--- src/rtl/encoding_decoder.sv ---
// Receive-side decoder for the 3-bit Gray / one-hot code: one-register valid/ready stage
// with code-legality checking, Gray adjacency monitoring and error statistics.
module encoding_decoder #(
    parameter int USE_GRAY = 1,
    parameter int CNT_W    = 8
) (
    input  logic             clk,
    input  logic             rst,
    input  logic             in_valid,
    output logic             in_ready,
    input  logic [6:0]       code_in,
    output logic             out_valid,
    input  logic             out_ready,
    output logic [2:0]       data_out,
    output logic             out_err,
    output logic             adj_err,
    output logic             err_sticky,
    output logic [CNT_W-1:0] err_count,
    input  logic             clr_err
);

    localparam logic [CNT_W-1:0] CNT_MAX = '1;

    logic             out_valid_q, out_valid_d;
    logic [2:0]       data_q, data_d;
    logic             out_err_q, out_err_d;
    logic             adj_err_q, adj_err_d;
    logic [2:0]       prev_q, prev_d;
    logic             hist_vld_q, hist_vld_d;
    logic             sticky_q, sticky_d;
    logic [CNT_W-1:0] cnt_q, cnt_d;

    logic       accept;
    logic       err_event;
    logic [2:0] dec_val;
    logic       dec_err;
    logic       adj_hit;

    function automatic logic [2:0] gray_to_bin(input logic [2:0] g);
        logic [2:0] b;
        b[2] = g[2];
        b[1] = b[2] ^ g[1];
        b[0] = b[1] ^ g[0];
        return b;
    endfunction

    // Returns {err, value}; all-zero is value 0, bit k alone is value k+1.
    function automatic logic [3:0] onehot_to_bin(input logic [6:0] c);
        logic [2:0] ones;
        logic [2:0] idx;
        ones = 3'd0;
        idx  = 3'd0;
        for (int k = 0; k < 7; k++) begin
            if (c[k]) begin
                ones = ones + 3'd1;
                idx  = 3'(k + 1);
            end
        end
        if (ones > 3'd1) begin
            return {1'b1, 3'd0};
        end
        return {1'b0, idx};
    endfunction

    function automatic logic [1:0] popcount3(input logic [2:0] v);
        return {1'b0, v[0]} + {1'b0, v[1]} + {1'b0, v[2]};
    endfunction

    assign in_ready   = !out_valid_q || out_ready;
    assign accept     = in_valid && in_ready;
    assign out_valid  = out_valid_q;
    assign data_out   = data_q;
    assign out_err    = out_err_q;
    assign adj_err    = adj_err_q;
    assign err_sticky = sticky_q;
    assign err_count  = cnt_q;

    always_comb begin
        dec_val = 3'd0;
        dec_err = 1'b0;
        adj_hit = 1'b0;
        if (USE_GRAY != 0) begin
            dec_val = gray_to_bin(code_in[2:0]);
            dec_err = |code_in[6:3];
            // A repeated code has popcount 0 and is flagged as well.
            adj_hit = !dec_err && hist_vld_q &&
                      (popcount3(code_in[2:0] ^ prev_q) != 2'd1);
        end else begin
            {dec_err, dec_val} = onehot_to_bin(code_in);
        end
    end

    assign err_event = accept && (dec_err || adj_hit);

    always_comb begin
        out_valid_d = out_valid_q;
        data_d      = data_q;
        out_err_d   = out_err_q;
        adj_err_d   = adj_err_q;
        prev_d      = prev_q;
        hist_vld_d  = hist_vld_q;
        sticky_d    = sticky_q;
        cnt_d       = cnt_q;

        if (accept) begin
            out_valid_d = 1'b1;
            data_d      = dec_val;
            out_err_d   = dec_err;
            adj_err_d   = adj_hit;
            if ((USE_GRAY != 0) && !dec_err) begin
                prev_d     = code_in[2:0];
                hist_vld_d = 1'b1;
            end
        end else if (out_valid_q && out_ready) begin
            out_valid_d = 1'b0;
        end

        // Clear first, then count, so an event coinciding with clr_err leaves a count of 1.
        if (clr_err) begin
            sticky_d = 1'b0;
            cnt_d    = '0;
        end
        if (err_event) begin
            sticky_d = 1'b1;
            if (cnt_d != CNT_MAX) begin
                cnt_d = cnt_d + 1'b1;
            end
        end
    end

    always_ff @(posedge clk) begin
        if (rst) begin
            out_valid_q <= 1'b0;
            data_q      <= 3'd0;
            out_err_q   <= 1'b0;
            adj_err_q   <= 1'b0;
            prev_q      <= 3'd0;
            hist_vld_q  <= 1'b0;
            sticky_q    <= 1'b0;
            cnt_q       <= '0;
        end else begin
            out_valid_q <= out_valid_d;
            data_q      <= data_d;
            out_err_q   <= out_err_d;
            adj_err_q   <= adj_err_d;
            prev_q      <= prev_d;
            hist_vld_q  <= hist_vld_d;
            sticky_q    <= sticky_d;
            cnt_q       <= cnt_d;
        end
    end

endmodule

--- config.mk ---
export PLATFORM = asap7
export DESIGN_NAME = encoding_decoder
export DESIGN_NICKNAME = d
export VERILOG_FILES = /design/src/rtl/encoding_decoder.sv
export SDC_FILE = /design/constraint.sdc
export NUM_CORES = 1
export LEC_CHECK = 0
export BUFFER_PORTS_ARGS = -buffer_cell BUFx2_ASAP7_75t_R
export CAP_MARGIN = 20
export CORE_MARGIN = 2.5
export CORE_UTILIZATION = 48
export CORNER = BC
export CTS_CLUSTER_DIAMETER = 5
export DETAILED_ROUTE_END_ITERATION = 8
export GPL_TIMING_DRIVEN = 0
export PLACE_DENSITY = 0.76
export SLEW_MARGIN = 25
export SYNTH_ARGS = -nofsm -noshare
export SYNTH_HDL_FRONTEND = slang
export SYNTH_SLANG_ARGS = --single-unit
--- constraint.sdc ---
# times in ps, capacitances in fF
create_clock -name clk -period 180 [get_ports clk]
set_clock_uncertainty 20 [all_clocks]
set_input_delay 18 -clock clk [delete_from_list [all_inputs] [get_ports clk]]
set_output_delay 18 -clock clk [all_outputs]
set_load 5 [all_outputs]
After elaboration in Yosys (flattened, before gate mapping)
Index checks and enable logic that the tools add are counted.
Widths: inputs -> output; s select.

storage, ports and cells
  register bits after elaboration = 19
  input bits = 12
  output and inout bits = 16
  word-level logic and storage cells = 37

cells by class
  add/subtract/negate cells = 3
  eq/ne operators = 2
  multiplexer cells = 7
  bitwise gates (word level) = 4
  reduce and logical (&&, ||, !) cells = 13

operators by type and width
  operator             number
  $mux 8               3
  $add 8x1->8 const B  1
  $ne 8x8->1 const B   1
  $logic_and 1x1->1    5
  $mux 1               4
  $reduce_bool 2->1    2
  $reduce_or 4->1      1
  $xor 3x3->3          1
  $add 1x1->2          1
  $add 2x1->2          1
  $logic_not 1->1      2
  $logic_or 1x1->1     2
  $ne 2x1->1 const B   1
  $reduce_and 2->1     1
  $xor 1x1->1          2
  $not 1->1            1

Longest topological paths before layout
Gate-level depths: netlist of the first run.

  depth in word-level cells = 8
  mapped depth = 7
  gate-level depth less buffers = 6

Worst setup path before layout of the first run
OpenSTA, ideal clock, no wires.

  path type = flip-flop to flip-flop
  start = register prev_q[1]
  end = register cnt_q[6] (netlist: err_count[6])
  library setup time = 15.3 ps
  arrival time = 169.6 ps
  required time = 144.7 ps
  setup slack = -24.9 ps
  stages on the path, launching flop included = 7
  path buffers = 0
  path through = DFFHQNx1 > XNOR2x2 > XOR2x1 > AOI211x1 > OAI21x1 > OR5x1 > AND3x1

between the ends
  cells in the longest elaborated chain, start to end = 8

RTL lines
  item                      line  text
  start: declaration        28    logic [2:0] prev_q, prev_d;
  start signal: assignment  146   prev_q <= prev_d;
  $xor 3x3->3               87    (popcount3(code_in[2:0] ^ prev_q) != 2'd1);
  $add 1x1->2               66    return {1'b0, v[0]} + {1'b0, v[1]} + {1'b0, v[2]};
  $add 2x1->2               66
  $ne 2x1->1                87
  $logic_and 1x1->1         86    adj_hit = !dec_err && hist_vld_q &&
  $logic_or 1x1->1          93    assign err_event = accept && (dec_err || adj_hit);
  $logic_and 1x1->1         93
  $mux 8                    123   if (err_event) begin
  end signal: assignment    149   cnt_q <= cnt_d;
  end: declaration          31    logic [CNT_W-1:0] cnt_q, cnt_d;

No other way between the ends.
A chain may end at the register's enable or synchronous reset.

Worst setup path after layout of the first run
  start = register prev_q[1]
  end = register cnt_q[4] (netlist: err_count[4])

Same word-level chain as after synthesis.

==> load_flow_metrics.sql, run 1 <==
INSERT INTO impl_metrics (metric_group, metric, value, unit) VALUES
('timing', 'setup_viol', '10', ''),
('routing', 'wl_per_cell', '1.63', 'um'),
('routing', 'route.detailed.vias_per_inst', '5.83', ''),
('logic_synthesis', 'postSynthRegisterBits', '19', ''),
('clock_network', 'tritoncts_clock_tree', 'done', ''),
('critical_path', 'critPathLaunch', 'prev_q[1]$_SDFFE_PP0P_', ''),
('critical_path', 'critical-path-slowest-cell', 'DFFHQNx1', ''),
('pwr', 'clockPowerShare', '31.1', '%'),
('logic_synthesis', 'synth.lib_cells_used.distinct', '25', ''),
('place', 'detailedPlacementHpwl', '250', 'um'),
('run_status', 'run_status', 'finished, violations left', ''),
('finish', 'drive_above_1_share', '48.5', '%'),
('timing', 'setup_ws', '-32.6', 'ps'),
('routing', 'dr_total_vias', '1195', ''),
('timing', 'max_clock_freq', '4700', 'MHz'),
('logic_synthesis', 'synth.largest_area_cell', 'DFFHQNx1', ''),
('routing', 'route.antenna.remaining_nets', '0', ''),
('routing', 'routed-wl-m3', '155', 'um'),
('timing', 'tightest_slew', '44.4', 'ps'),
('run_status', 'violations', 'negative setup slack', ''),
('finish', 'nets', '180', ''),
('routing', 'dr_pass1_iterations', '3', ''),
('logic_synthesis', 'yosys_warnings', '1', ''),
('critical_path', 'worst-path-buf-inv', '0', ''),
('routing', 'totalWireLength', '334', 'um'),
('logic_synthesis', 'synth_area', '14.6', 'sq um'),
('routing', 'initialDrtViolationCount', '25', ''),
('clock_network', 'cts_max_path_buffers', '2', ''),
('grt', 'first_global_vias', '1065', ''),
('critical_path', 'endpoint_kind', 'flop', ''),
('critical_path', 'timing.critical_path.from_type', 'flop', ''),
('critical_path', 'worst-endpoint-arrival', '227', 'ps'),
('pwr', 'combinational_power_share', '21.7', '%'),
('grt', 'global_route.usage.total', '3.52', '%'),
('critical_path', 'crit_path_max_fanout', '8', ''),
('logic_synthesis', 'synthCells', '117', ''),
('routing', 'm2_length', '118', 'um'),
('clock_network', 'htree_num_levels', '1', ''),
('finish', 'antenna_cells_inserted', '0', ''),
('pwr', 'report.power.total', '0.360', 'mW'),
('grt', 'pin_count_of_the_biggest_net_entering_global_routing', '12', ''),
('timing', 'max-slew-margin-rel', '86.1', '%'),
('place', 'gp_congestion', '0.479', ''),
('critical_path', 'crit_path_max_incr_delay', '45', 'ps'),
('timing', 'timing.final.crit_period', '213', 'ps'),
('finish', 'area.growth.synth_to_final', '35.0', '%'),
('logic_synthesis', 'synth_top_cell_area_share', '38.0', '%'),
('timing', 'period_share', '118', '%'),
('timing', 'finalHoldWorstSlack', '3.37', 'ps'),
('die', 'coreArea', '28.0', 'sq um'),
('timing', 'grt_setup_unrepaired', 'true', ''),
('clock_network', 'cts_buffers', '3', ''),
('logic_synthesis', 'synth.net_count', '129', ''),
('clock_network', 'insertion_delay', '35', 'ps'),
('critical_path', 'worst_path_dominant_cell_family', 'compound AO/OA/AOI/OAI gates', ''),
('place', 'io_buffers', '26', ''),
('die', 'die_height', '10.5', 'um'),
('clock_network', 'cts.reportedPaths.clkPinSlew', '26', 'ps'),
('pwr', 'power_switching', '0.0967', 'mW'),
('pwr', 'power_frac_seq', '47.1', '%'),
('pwr', 'worst_ir_drop_vdd', '8.68', 'mV'),
('timing', 'final_hold_viol_count', '0', ''),
('clock_network', 'tritoncts_num_sinks', '19', ''),
('finish', 'highest_count_cells_in_the_layout_ignoring_fill_and_taps', '45 x BUFx2, 22 x INVx1, 18 x DFFHQNx1', ''),
('logic_synthesis', 'synth.yosys.seq_area_share', '38.0', '%'),
('pwr', 'power_density', '18300', 'nW/um^2'),
('routing', 'post-route-drc-count', '0', ''),
('grt', 'leftover_overflow_at_the_end_of_global_routing', '0', ''),
('logic_synthesis', 'netlist_top_cells_area', 'DFFHQNx1 38%, INVx1 6.6%, OA211x2 6.4%', ''),
('pwr', 'switching_share', '26.9', '%'),
('routing', 'routed-wl-m4', '49', 'um');
[worst min-delay path, cell delays in order]
cell	delay (ps)
BUFx2	10
OR2x2	12
BUFx3	13
AOI21x1	6
BUFx2	13
[layout make-up]
type | instances | area, sq um
buffer | 5 | 0.394
fill | 151 | 8.28
clock buffer | 4 | 0.452
inverter | 22 | 0.962
sequential | 19 | 5.55
tap | 38 | 1.11
multi-input combinational | 72 | 7.86
timing repair buffer | 45 | 3.37
[logic make-up (layout without fill, tap and decap cells)]
family	count (synthesis)	count (layout)	synth area share, %
and+or+nand+nor	38	38	24.5
buffers and inverters	27	76	9.09
AOI/OAI and AO/OA	26	27	20.7
DFF	19	19	38.0
xor gates and xnor gates	7	7	7.79
[sequential cells by signal (all words and copies together) (netlist names)]
signal      count
err_sticky      1
out_err         1
data_out        3
hist_vld_q      1
err_count       8
out_valid       1
adj_err         1
prev_q          3
[final timing paths]
check	to	slack (ps)	cells after the start
setup reg to reg	err_count[4]$_SDFF_PP0_	-33	6
hold / removal	out_valid$_SDFFE_PP0P_	3	5
hold reg to reg	hist_vld_q$_SDFFE_PP0P_	18	1
setup / recovery	err_count[4]$_SDFF_PP0_	-33	6
[cell usage after synthesis]
library cell  count
INVx1            22
DFFHQNx1         19
OA211x2           8
OR3x1             7
OR2x2             6
OR4x1             6
AO21x1            5
BUFx2             5
NAND2x1           5
AND3x1            4
AOI21x1           4
NOR2x1            4
XNOR2x2           4
OA21x2            3
AND4x1            2
AOI211x1          2
OR5x1             2
XOR2x2            2
AND2x2            1
AO32x1            1
NOR3x1            1
OA22x2            1
OAI21x1           1
OAI22x1           1
XOR2x1            1
[power by group through the flow]
stage                     logic [mW]  clock network [mW]  registers [mW]
after floorplan               0.0512                   0           0.175
after global placement        0.0681                   0           0.176
after detailed placement      0.0687                   0           0.176
after CTS                     0.0764               0.114           0.169
after global routing          0.0813               0.118           0.170
final                         0.0781               0.112           0.169
[metal layers]
layer	track usage [%]	share of wire, %
M4	2.65	15
M7	0	0
M5	1.10	3.0
M3	6.53	46
M6	0	0
M2	6.99	35
[repair_timing]
action                                  CTS  global route
pin swaps                                11             7
endpoints found under the setup margin   10            10
hold buffers                             13             0
hold endpoints to repair                 10             0
setup buffers                             1             5
gates resized for setup                   0             2
gates cloned                              1             0
[metrics by stage]
step / cells / util [%] / area [sq um] / setup slack (ps) / TNS [ps]
6_report: 205 / 70.4 / 19.7 / -32.6 / -258
3_5_place_dp: 181 / 63.0 / 17.6 / -33.3 / -255
4_1_cts: 200 / 68.7 / 19.2 / -32.1 / -252
2_1_floorplan: 117 / - / 14.6 / -23.1 / -174
3_3_place_gp: 181 / 63.0 / 17.6 / -33.2 / -254
5_1_grt: 205 / 70.4 / 19.7 / -36.4 / -299
Note: power is estimated with default switching activity, not from simulation.
==> inputs of run 2 (changes only) <==
Settings changed: CORE_UTILIZATION 48 to 53, PLACE_DENSITY 0.76 to 0.79.
Clock period 180 ps to 205 ps, I/O delays scaled along.
==> load_flow_metrics.sql, run 2 (synthesis results as in run 1) <==
INSERT INTO impl_metrics (metric_group, metric, value, unit) VALUES
('finish', 'highest_count_cells_in_the_layout_ignoring_fill_and_taps', '44 x BUFx2, 22 x INVx1, 19 x DFFHQNx1', ''),
('die', 'die-area', '105', 'sq um'),
('routing', 'totalWireLength', '339', 'um'),
('routing', 'wl_per_cell', '1.70', 'um'),
('grt', 'wire_length_of_the_first_global_routing_pass', '533', 'um'),
('clock_network', 'tritoncts_num_sinks', '19', ''),
('finish', 'mostFrequentLayoutCell', 'BUFx2', ''),
('clock_network', 'cts_max_path_buffers', '2', ''),
('clock_network', 'insertion_delay', '35', 'ps'),
('place', 'detailedPlacementHpwl', '250', 'um'),
('clock_network', 'cts.reportedPaths.clkPinSlew', '25', 'ps'),
('routing', 'route.antenna.remaining_nets', '0', ''),
('critical_path', 'worstSetupPathType', 'flop to flop', ''),
('die', 'fp.dieW', '10.2', 'um'),
('routing', 'routed-wl-m4', '47', 'um'),
('finish', 'stdcell_count', '199', ''),
('finish', 'antenna_cells_inserted', '0', ''),
('routing', 'dr_pass1_iterations', '3', ''),
('die', 'die_height', '10.2', 'um'),
('place', 'io_buffers', '26', ''),
('critical_path', 'timing.critical_path.from_type', 'flop', ''),
('critical_path', 'critPathLaunch', 'prev_q[0]$_SDFFE_PP0P_', ''),
('timing', 'timing.final.crit_period', '212', 'ps'),
('timing', 'max-slew-margin-rel', '89.2', '%'),
('pwr', 'report.power.total', '0.316', 'mW'),
('finish', 'multi_input_area', '7.73', 'sq um'),
('clock_network', 'clock-root-buffer', 'BUFx2', ''),
('critical_path', 'worst-path-buf-inv', '2', ''),
('timing', 'max_clock_freq', '4730', 'MHz'),
('critical_path', 'crit_path_max_incr_delay', '45', 'ps'),
('critical_path', 'regToRegSetupSlack', '-7', 'ps'),
('finish', 'area.growth.synth_to_final', '31.9', '%'),
('routing', 'initialDrtViolationCount', '37', ''),
('critical_path', 'worst_setup_path_endpoint', 'err_count[2]$_SDFF_PP0_', ''),
('place', 'placed_cells_incl_taps', '179', ''),
('timing', 'period_share', '103', '%'),
('critical_path', 'path_depth', '8', ''),
('timing', 'tightest_slew', '34.7', 'ps'),
('grt', 'first_global_vias', '1124', ''),
('grt', 'pin_count_of_the_biggest_net_entering_global_routing', '12', ''),
('clock_network', 'cts_buffers', '3', ''),
('run_status', 'violations', 'negative setup slack', ''),
('place', 'gp_congestion', '0.465', ''),
('critical_path', 'crit_path_max_fanout', '4', ''),
('die', 'fp-row-count', '18', ''),
('critical_path', 'worst-endpoint-arrival', '217', 'ps'),
('timing', 'setup_viol', '6', ''),
('critical_path', 'worstPathCellList', 'XNOR2x2 > XOR2x1 > AOI211x1 > OAI21x1 > BUFx3 > BUFx3 > AO21x1 > AOI21x1', ''),
('grt', 'global_route.usage.total', '4.03', '%'),
('die', 'boundaryPins', '28', ''),
('pwr', 'worst_ir_drop_vdd', '8.58', 'mV'),
('routing', 'post-route-drc-count', '0', ''),
('critical_path', 'endpoint_kind', 'flop', ''),
('routing', 'route.detailed.vias_per_inst', '6.11', ''),
('critical_path', 'ff2ff_path_depth', '8', ''),
('finish', 'final-seq-area', '5.54', 'sq um'),
('finish', 'final.fill_count', '130', ''),
('timing', 'final_hold_viol_count', '0', ''),
('pwr', 'power_density', '16400', 'nW/um^2'),
('pwr', 'power.leakage', '12.0', 'nW'),
('critical_path', 'critPathMostFrequentCell', 'BUFx3', ''),
('routing', 'm2_length', '119', 'um'),
('critical_path', 'timing.rr.start', 'prev_q[0]$_SDFFE_PP0P_', ''),
('die', 'coreArea', '25.2', 'sq um'),
('die', 'floorplan.initialDensity', '57.9', '%'),
('critical_path', 'critical-path-slowest-cell', 'DFFHQNx1', ''),
('grt', 'leftover_overflow_at_the_end_of_global_routing', '0', ''),
('timing', 'grt_setup_unrepaired', 'true', ''),
('timing', 'finalMaxSlewViolations', '0', ''),
('flow_run', 'maxCapViolCount', '0', ''),
('clock_network', 'tritoncts_clock_tree', 'done', ''),
('run_status', 'run_status', 'finished, violations left', ''),
('critical_path', 'rr_endpoint', 'err_count[2]$_SDFF_PP0_', ''),
('worst_hold_path', 'min_path_type', 'primary input to flop', ''),
('finish', 'nets', '176', ''),
('critical_path', 'critical_path_required', '210', 'ps'),
('timing', 'setup_ws', '-6.59', 'ps'),
('finish', 'largest_reg_flops', '8', ''),
('place', 'place_ws', '-9.53', 'ps'),
('finish', 'drive_above_1_share', '46.6', '%'),
('routing', 'dr_total_vias', '1215', ''),
('critical_path', 'worst_path_dominant_cell_family', 'compound AO/OA/AOI/OAI gates', ''),
('routing', 'routed-wl-m3', '157', 'um'),
('clock_network', 'htree_num_levels', '1', '');
run 2: cell count changes in the layout (fill, tap and decap cells not counted):
cell,before,now
BUFx2,45,44
DFFHQNx2,1,0
OAI21x1,2,1
OR3x1,6,7
OR3x2,1,0
BUFx3,8,6
DFFHQNx1,18,19
run 2: cell type report:
class | count | area share [%]
inverter | 22 | 5.00
buffer | 5 | 1.89
clock buffer | 4 | 2.35
tap | 36 | 5.45
multi-input combinational | 71 | 40.2
sequential | 19 | 28.8
timing repair buffer | 42 | 16.4
run 2: report_power, final:
group / leakage [nW] / switching, mW / total, mW / internal, mW
Clock: 0.359 / 0.0466 / 0.0995 / 0.0529
Sequential: 3.09 / 0.00366 / 0.149 / 0.145
Combinational: 8.50 / 0.0353 / 0.0676 / 0.0323
Total: 12.0 / 0.0856 / 0.316 / 0.230
run 2: worst reg2reg max path, stage by stage, from the launching register on:
cell      delay, ps
DFFHQNx1         45
XNOR2x2          31
XOR2x1           19
AOI211x1         19
OAI21x1          11
BUFx3            18
BUFx3            14
AO21x1           17
AOI21x1           8
run 2: repair_timing:
| item | 4_1_cts | 5_1_grt |
|---|---|---|
| gates resized for setup | 1 | 0 |
| hold buffers | 10 | 0 |
| hold endpoints to repair | 10 | 0 |
| endpoints found under the setup margin | 8 | 8 |
| pin swaps | 11 | 4 |
| setup buffers | 5 | 1 |
run 2: per-layer routing:
layer,track usage (%),part of all wire [%],vias to the layer above
M4,2.93,14,18
M1,-,-,487
M5,1.40,4.1,0
M6,0,0,0
M7,0,0,-
M3,7.85,46,68
M2,7.54,35,642
run 2: per-stage QoR:
step | util [%] | hold WS [ps] | setup TNS [ps] | instance area (sq um)
6_report | 76.4 | 0.936 | -15.2 | 19.2
5_1_grt | 76.4 | 0.463 | -55.9 | 19.2
4_1_cts | 76.0 | 0.557 | -15.1 | 19.2
3_5_place_dp | 69.6 | 17.9 | -37.0 | 17.5
3_3_place_gp | 69.6 | 16.9 | -29.4 | 17.5
2_1_floorplan | - | 2.23 | 0 | 14.6
run 2: worst min-delay path by stage:
| stage | slack [ps] | end | startpoint | cells past startpoint |
|---|---|---|---|---|
| floorplan | 2 | out_valid$_SDFFE_PP0P_ | in_valid | 2 |
| global placement | 17 | hist_vld_q$_SDFFE_PP0P_ | hist_vld_q$_SDFFE_PP0P_ | 1 |
| detailed placement | 18 | hist_vld_q$_SDFFE_PP0P_ | hist_vld_q$_SDFFE_PP0P_ | 1 |
| CTS | 0.6 | prev_q[0]$_SDFFE_PP0P_ | code_in[0] | 3 |
| global route | 0.5 | prev_q[0]$_SDFFE_PP0P_ | code_in[0] | 3 |
| finish | 0.9 | prev_q[0]$_SDFFE_PP0P_ | code_in[0] | 3 |
==> inputs of run 3 (changes only) <==
Settings changed: REMOVE_ABC_BUFFERS set to 1.
Clock period 205 ps to 197 ps, I/O delays scaled along.
==> load_flow_metrics.sql, run 3 (synthesis results as in run 1) <==
INSERT INTO impl_metrics (metric_group, metric, value, unit) VALUES
('run_status', 'run_status', 'finished, violations left', ''),
('run_status', 'violations', 'negative setup slack', ''),
('routing', 'dr_total_vias', '1227', ''),
('timing', 'finalMaxSlewViolations', '0', ''),
('critical_path', 'critical_path_required', '211', 'ps'),
('timing', 'period_share', '108', '%'),
('die', 'boundaryPins', '28', ''),
('grt', 'wire_length_of_the_first_global_routing_pass', '552', 'um'),
('clock_network', 'cts_buffers', '3', ''),
('critical_path', 'crit_path_max_incr_delay', '44', 'ps'),
('clock_network', 'insertion_delay', '35', 'ps'),
('clock_network', 'cts.reportedPaths.clkPinSlew', '26', 'ps'),
('critical_path', 'ff2ff_path_depth', '6', ''),
('critical_path', 'worst-path-buf-inv', '0', ''),
('grt', 'grtUsagem3', '7.97', '%'),
('routing', 'totalWireLength', '349', 'um'),
('timing', 'timing.final.crit_period', '213', 'ps'),
('die', 'floorplan.initialDensity', '57.9', '%'),
('pwr', 'worst_ir_drop_vdd', '11.2', 'mV'),
('timing', 'tightest_slew', '60.3', 'ps'),
('critical_path', 'endpoint_kind', 'flop', ''),
('grt', 'grt_util_m4', '3.29', '%'),
('critical_path', 'rr_endpoint', 'err_count[4]$_SDFF_PP0_', ''),
('grt', 'grt_m2_use', '7.71', '%'),
('pwr', 'cell_internal_pwr', '0.238', 'mW'),
('critical_path', 'timing.rr.start', 'prev_q[0]$_SDFFE_PP0P_', ''),
('clock_network', 'clock-root-buffer', 'BUFx2', ''),
('pwr', 'power.leakage', '12.0', 'nW'),
('critical_path', 'worst_setup_path_endpoint', 'err_count[4]$_SDFF_PP0_', ''),
('flow_run', 'maxCapViolCount', '0', ''),
('worst_hold_path', 'min_path_type', 'primary input to flop', ''),
('finish', 'antenna_cells_inserted', '0', ''),
('die', 'die-area', '105', 'sq um'),
('routing', 'post-route-drc-count', '0', ''),
('critical_path', 'worst-endpoint-arrival', '228', 'ps'),
('timing', 'setup_ws', '-16.5', 'ps'),
('pwr', 'power_frac_seq', '47.5', '%'),
('critical_path', 'worstPathCellList', 'XNOR2x2 > XOR2x1 > AOI211x1 > OA21x2 > AO21x1 > OA211x2', ''),
('timing', 'grt_setup_unrepaired', 'true', ''),
('grt', 'first_global_vias', '1146', ''),
('critical_path', 'regToRegSetupSlack', '-16', 'ps'),
('clock_network', 'cts_max_path_buffers', '2', ''),
('pwr', 'clockPowerShare', '31.4', '%'),
('pwr', 'power_density', '16900', 'nW/um^2'),
('finish', 'drive_above_1_share', '46.9', '%'),
('pwr', 'report.power.total', '0.326', 'mW'),
('timing', 'max_clock_freq', '4680', 'MHz'),
('die', 'fp.dieW', '10.2', 'um'),
('critical_path', 'worstSetupPathType', 'flop to flop', ''),
('critical_path', 'worst_path_dominant_cell_family', 'compound AO/OA/AOI/OAI gates', ''),
('die', 'coreArea', '25.2', 'sq um'),
('place', 'gp_congestion', '0.480', ''),
('clock_network', 'htree_num_levels', '1', ''),
('finish', 'largest_reg_flops', '8', ''),
('routing', 'route.antenna.remaining_nets', '0', ''),
('pwr', 'power_switching', '0.0879', 'mW'),
('timing', 'max-slew-margin-rel', '81.2', '%'),
('critical_path', 'path_depth', '6', ''),
('grt', 'globalRoute.busiestLayer', 'M3', ''),
('routing', 'route.detailed.vias_per_inst', '6.20', ''),
('critical_path', 'timing.critical_path.from_type', 'flop', ''),
('finish', 'highest_count_cells_in_the_layout_ignoring_fill_and_taps', '43 x BUFx2, 21 x INVx1, 18 x DFFHQNx1', ''),
('finish', 'final_util', '76.3', '%'),
('timing', 'final_hold_viol_count', '0', ''),
('finish', 'nets', '175', ''),
('pwr', 'switching_share', '27.0', '%'),
('die', 'fp-row-count', '18', ''),
('grt', 'leftover_overflow_at_the_end_of_global_routing', '0', ''),
('finish', 'area.growth.synth_to_final', '31.8', '%'),
('routing', 'wl_per_cell', '1.76', 'um'),
('grt', 'global_route.usage.total', '4.17', '%'),
('grt', 'pin_count_of_the_biggest_net_entering_global_routing', '15', ''),
('critical_path', 'crit_path_max_fanout', '8', ''),
('critical_path', 'critPathLaunch', 'prev_q[0]$_SDFFE_PP0P_', ''),
('pwr', 'combinational_power_share', '21.0', '%'),
('place', 'place_ws', '-19.7', 'ps'),
('clock_network', 'tritoncts_num_sinks', '19', ''),
('place', 'io_buffers', '27', ''),
('routing', 'dr_pass1_iterations', '2', ''),
('routing', 'initialDrtViolationCount', '37', ''),
('critical_path', 'critical-path-slowest-cell', 'DFFHQNx1', ''),
('die', 'die_height', '10.2', 'um'),
('finish', 'mostFrequentLayoutCell', 'BUFx2', ''),
('place', 'detailedPlacementHpwl', '247', 'um'),
('clock_network', 'tritoncts_clock_tree', 'done', ''),
('timing', 'setup_viol', '8', '');
## run 3: changes by cell type in the layout (fill, tap and decap cells not counted), sizes merged
cell / delta
OAI21: +1
BUF: -2
## run 3: metal layers
metal / share of wire [%] / wire length, um / up-vias
M3: 48 / 166 / 80
M6: 0 / 0 / 0
M4: 15 / 53 / 21
M7: 0 / 0 / -
M2: 32 / 110 / 639
M5: 5.4 / 19 / 0
M1: - / - / 487
## run 3: worst reg2reg max path, delay by kind of cell, from the launching register on
family | cells | stage delay (ps)
flip-flops | 1 | 44
XOR/XNOR | 2 | 44
AO/OA/AOI/OAI | 4 | 105
## run 3: power groups by stage
stage	registers [mW]	logic, mW	clock network, mW
5_1_grt	0.155	0.0717	0.107
2_1_floorplan	0.160	0.0425	0
6_report	0.155	0.0685	0.102
3_3_place_gp	0.160	0.0605	0
3_5_place_dp	0.161	0.0614	0
4_1_cts	0.155	0.0686	0.102
## run 3: repair_timing
item	CTS	global route
hold buffers	13	0
hold endpoints to repair	11	0
pin swaps	11	9
gates resized for setup	0	2
setup endpoints to repair	8	10
gates cloned	1	0
setup buffers	3	3
## run 3: per-stage QoR
stage	TNS, ps	hold WS, ps	cells	instance area, sq um
2_1_floorplan	-32.5	-5.57	112	14.2
3_3_place_gp	-101	16.8	175	17.2
3_5_place_dp	-122	17.5	175	17.2
4_1_cts	-86.9	1.44	196	19.0
5_1_grt	-128	0.467	198	19.2
6_report	-87.7	2.09	198	19.2
## run 3: final cells by class
cell class                      instances  area (sq um)
Fill cell                             128          5.96
Multi-Input combinational cell         72          7.84
Timing Repair Buffer                   45          3.35
Inverter                               22         0.977
Sequential cell                        19          5.55
Tap cell                               36          1.05
Clock buffer                            4         0.452
## run 3: worst min-delay path by stage
stage,startpoint,depth (start not counted),slack (ps),end
2_1_floorplan,rst,1,-6,err_count[2]$_SDFF_PP0_
4_1_cts,code_in[2],3,1,prev_q[2]$_SDFFE_PP0P_
6_report,code_in[2],3,2,prev_q[2]$_SDFFE_PP0P_
3_5_place_dp,hist_vld_q$_SDFFE_PP0P_,1,17,hist_vld_q$_SDFFE_PP0P_
3_3_place_gp,hist_vld_q$_SDFFE_PP0P_,1,17,hist_vld_q$_SDFFE_PP0P_
5_1_grt,code_in[2],3,0.5,prev_q[2]$_SDFFE_PP0P_
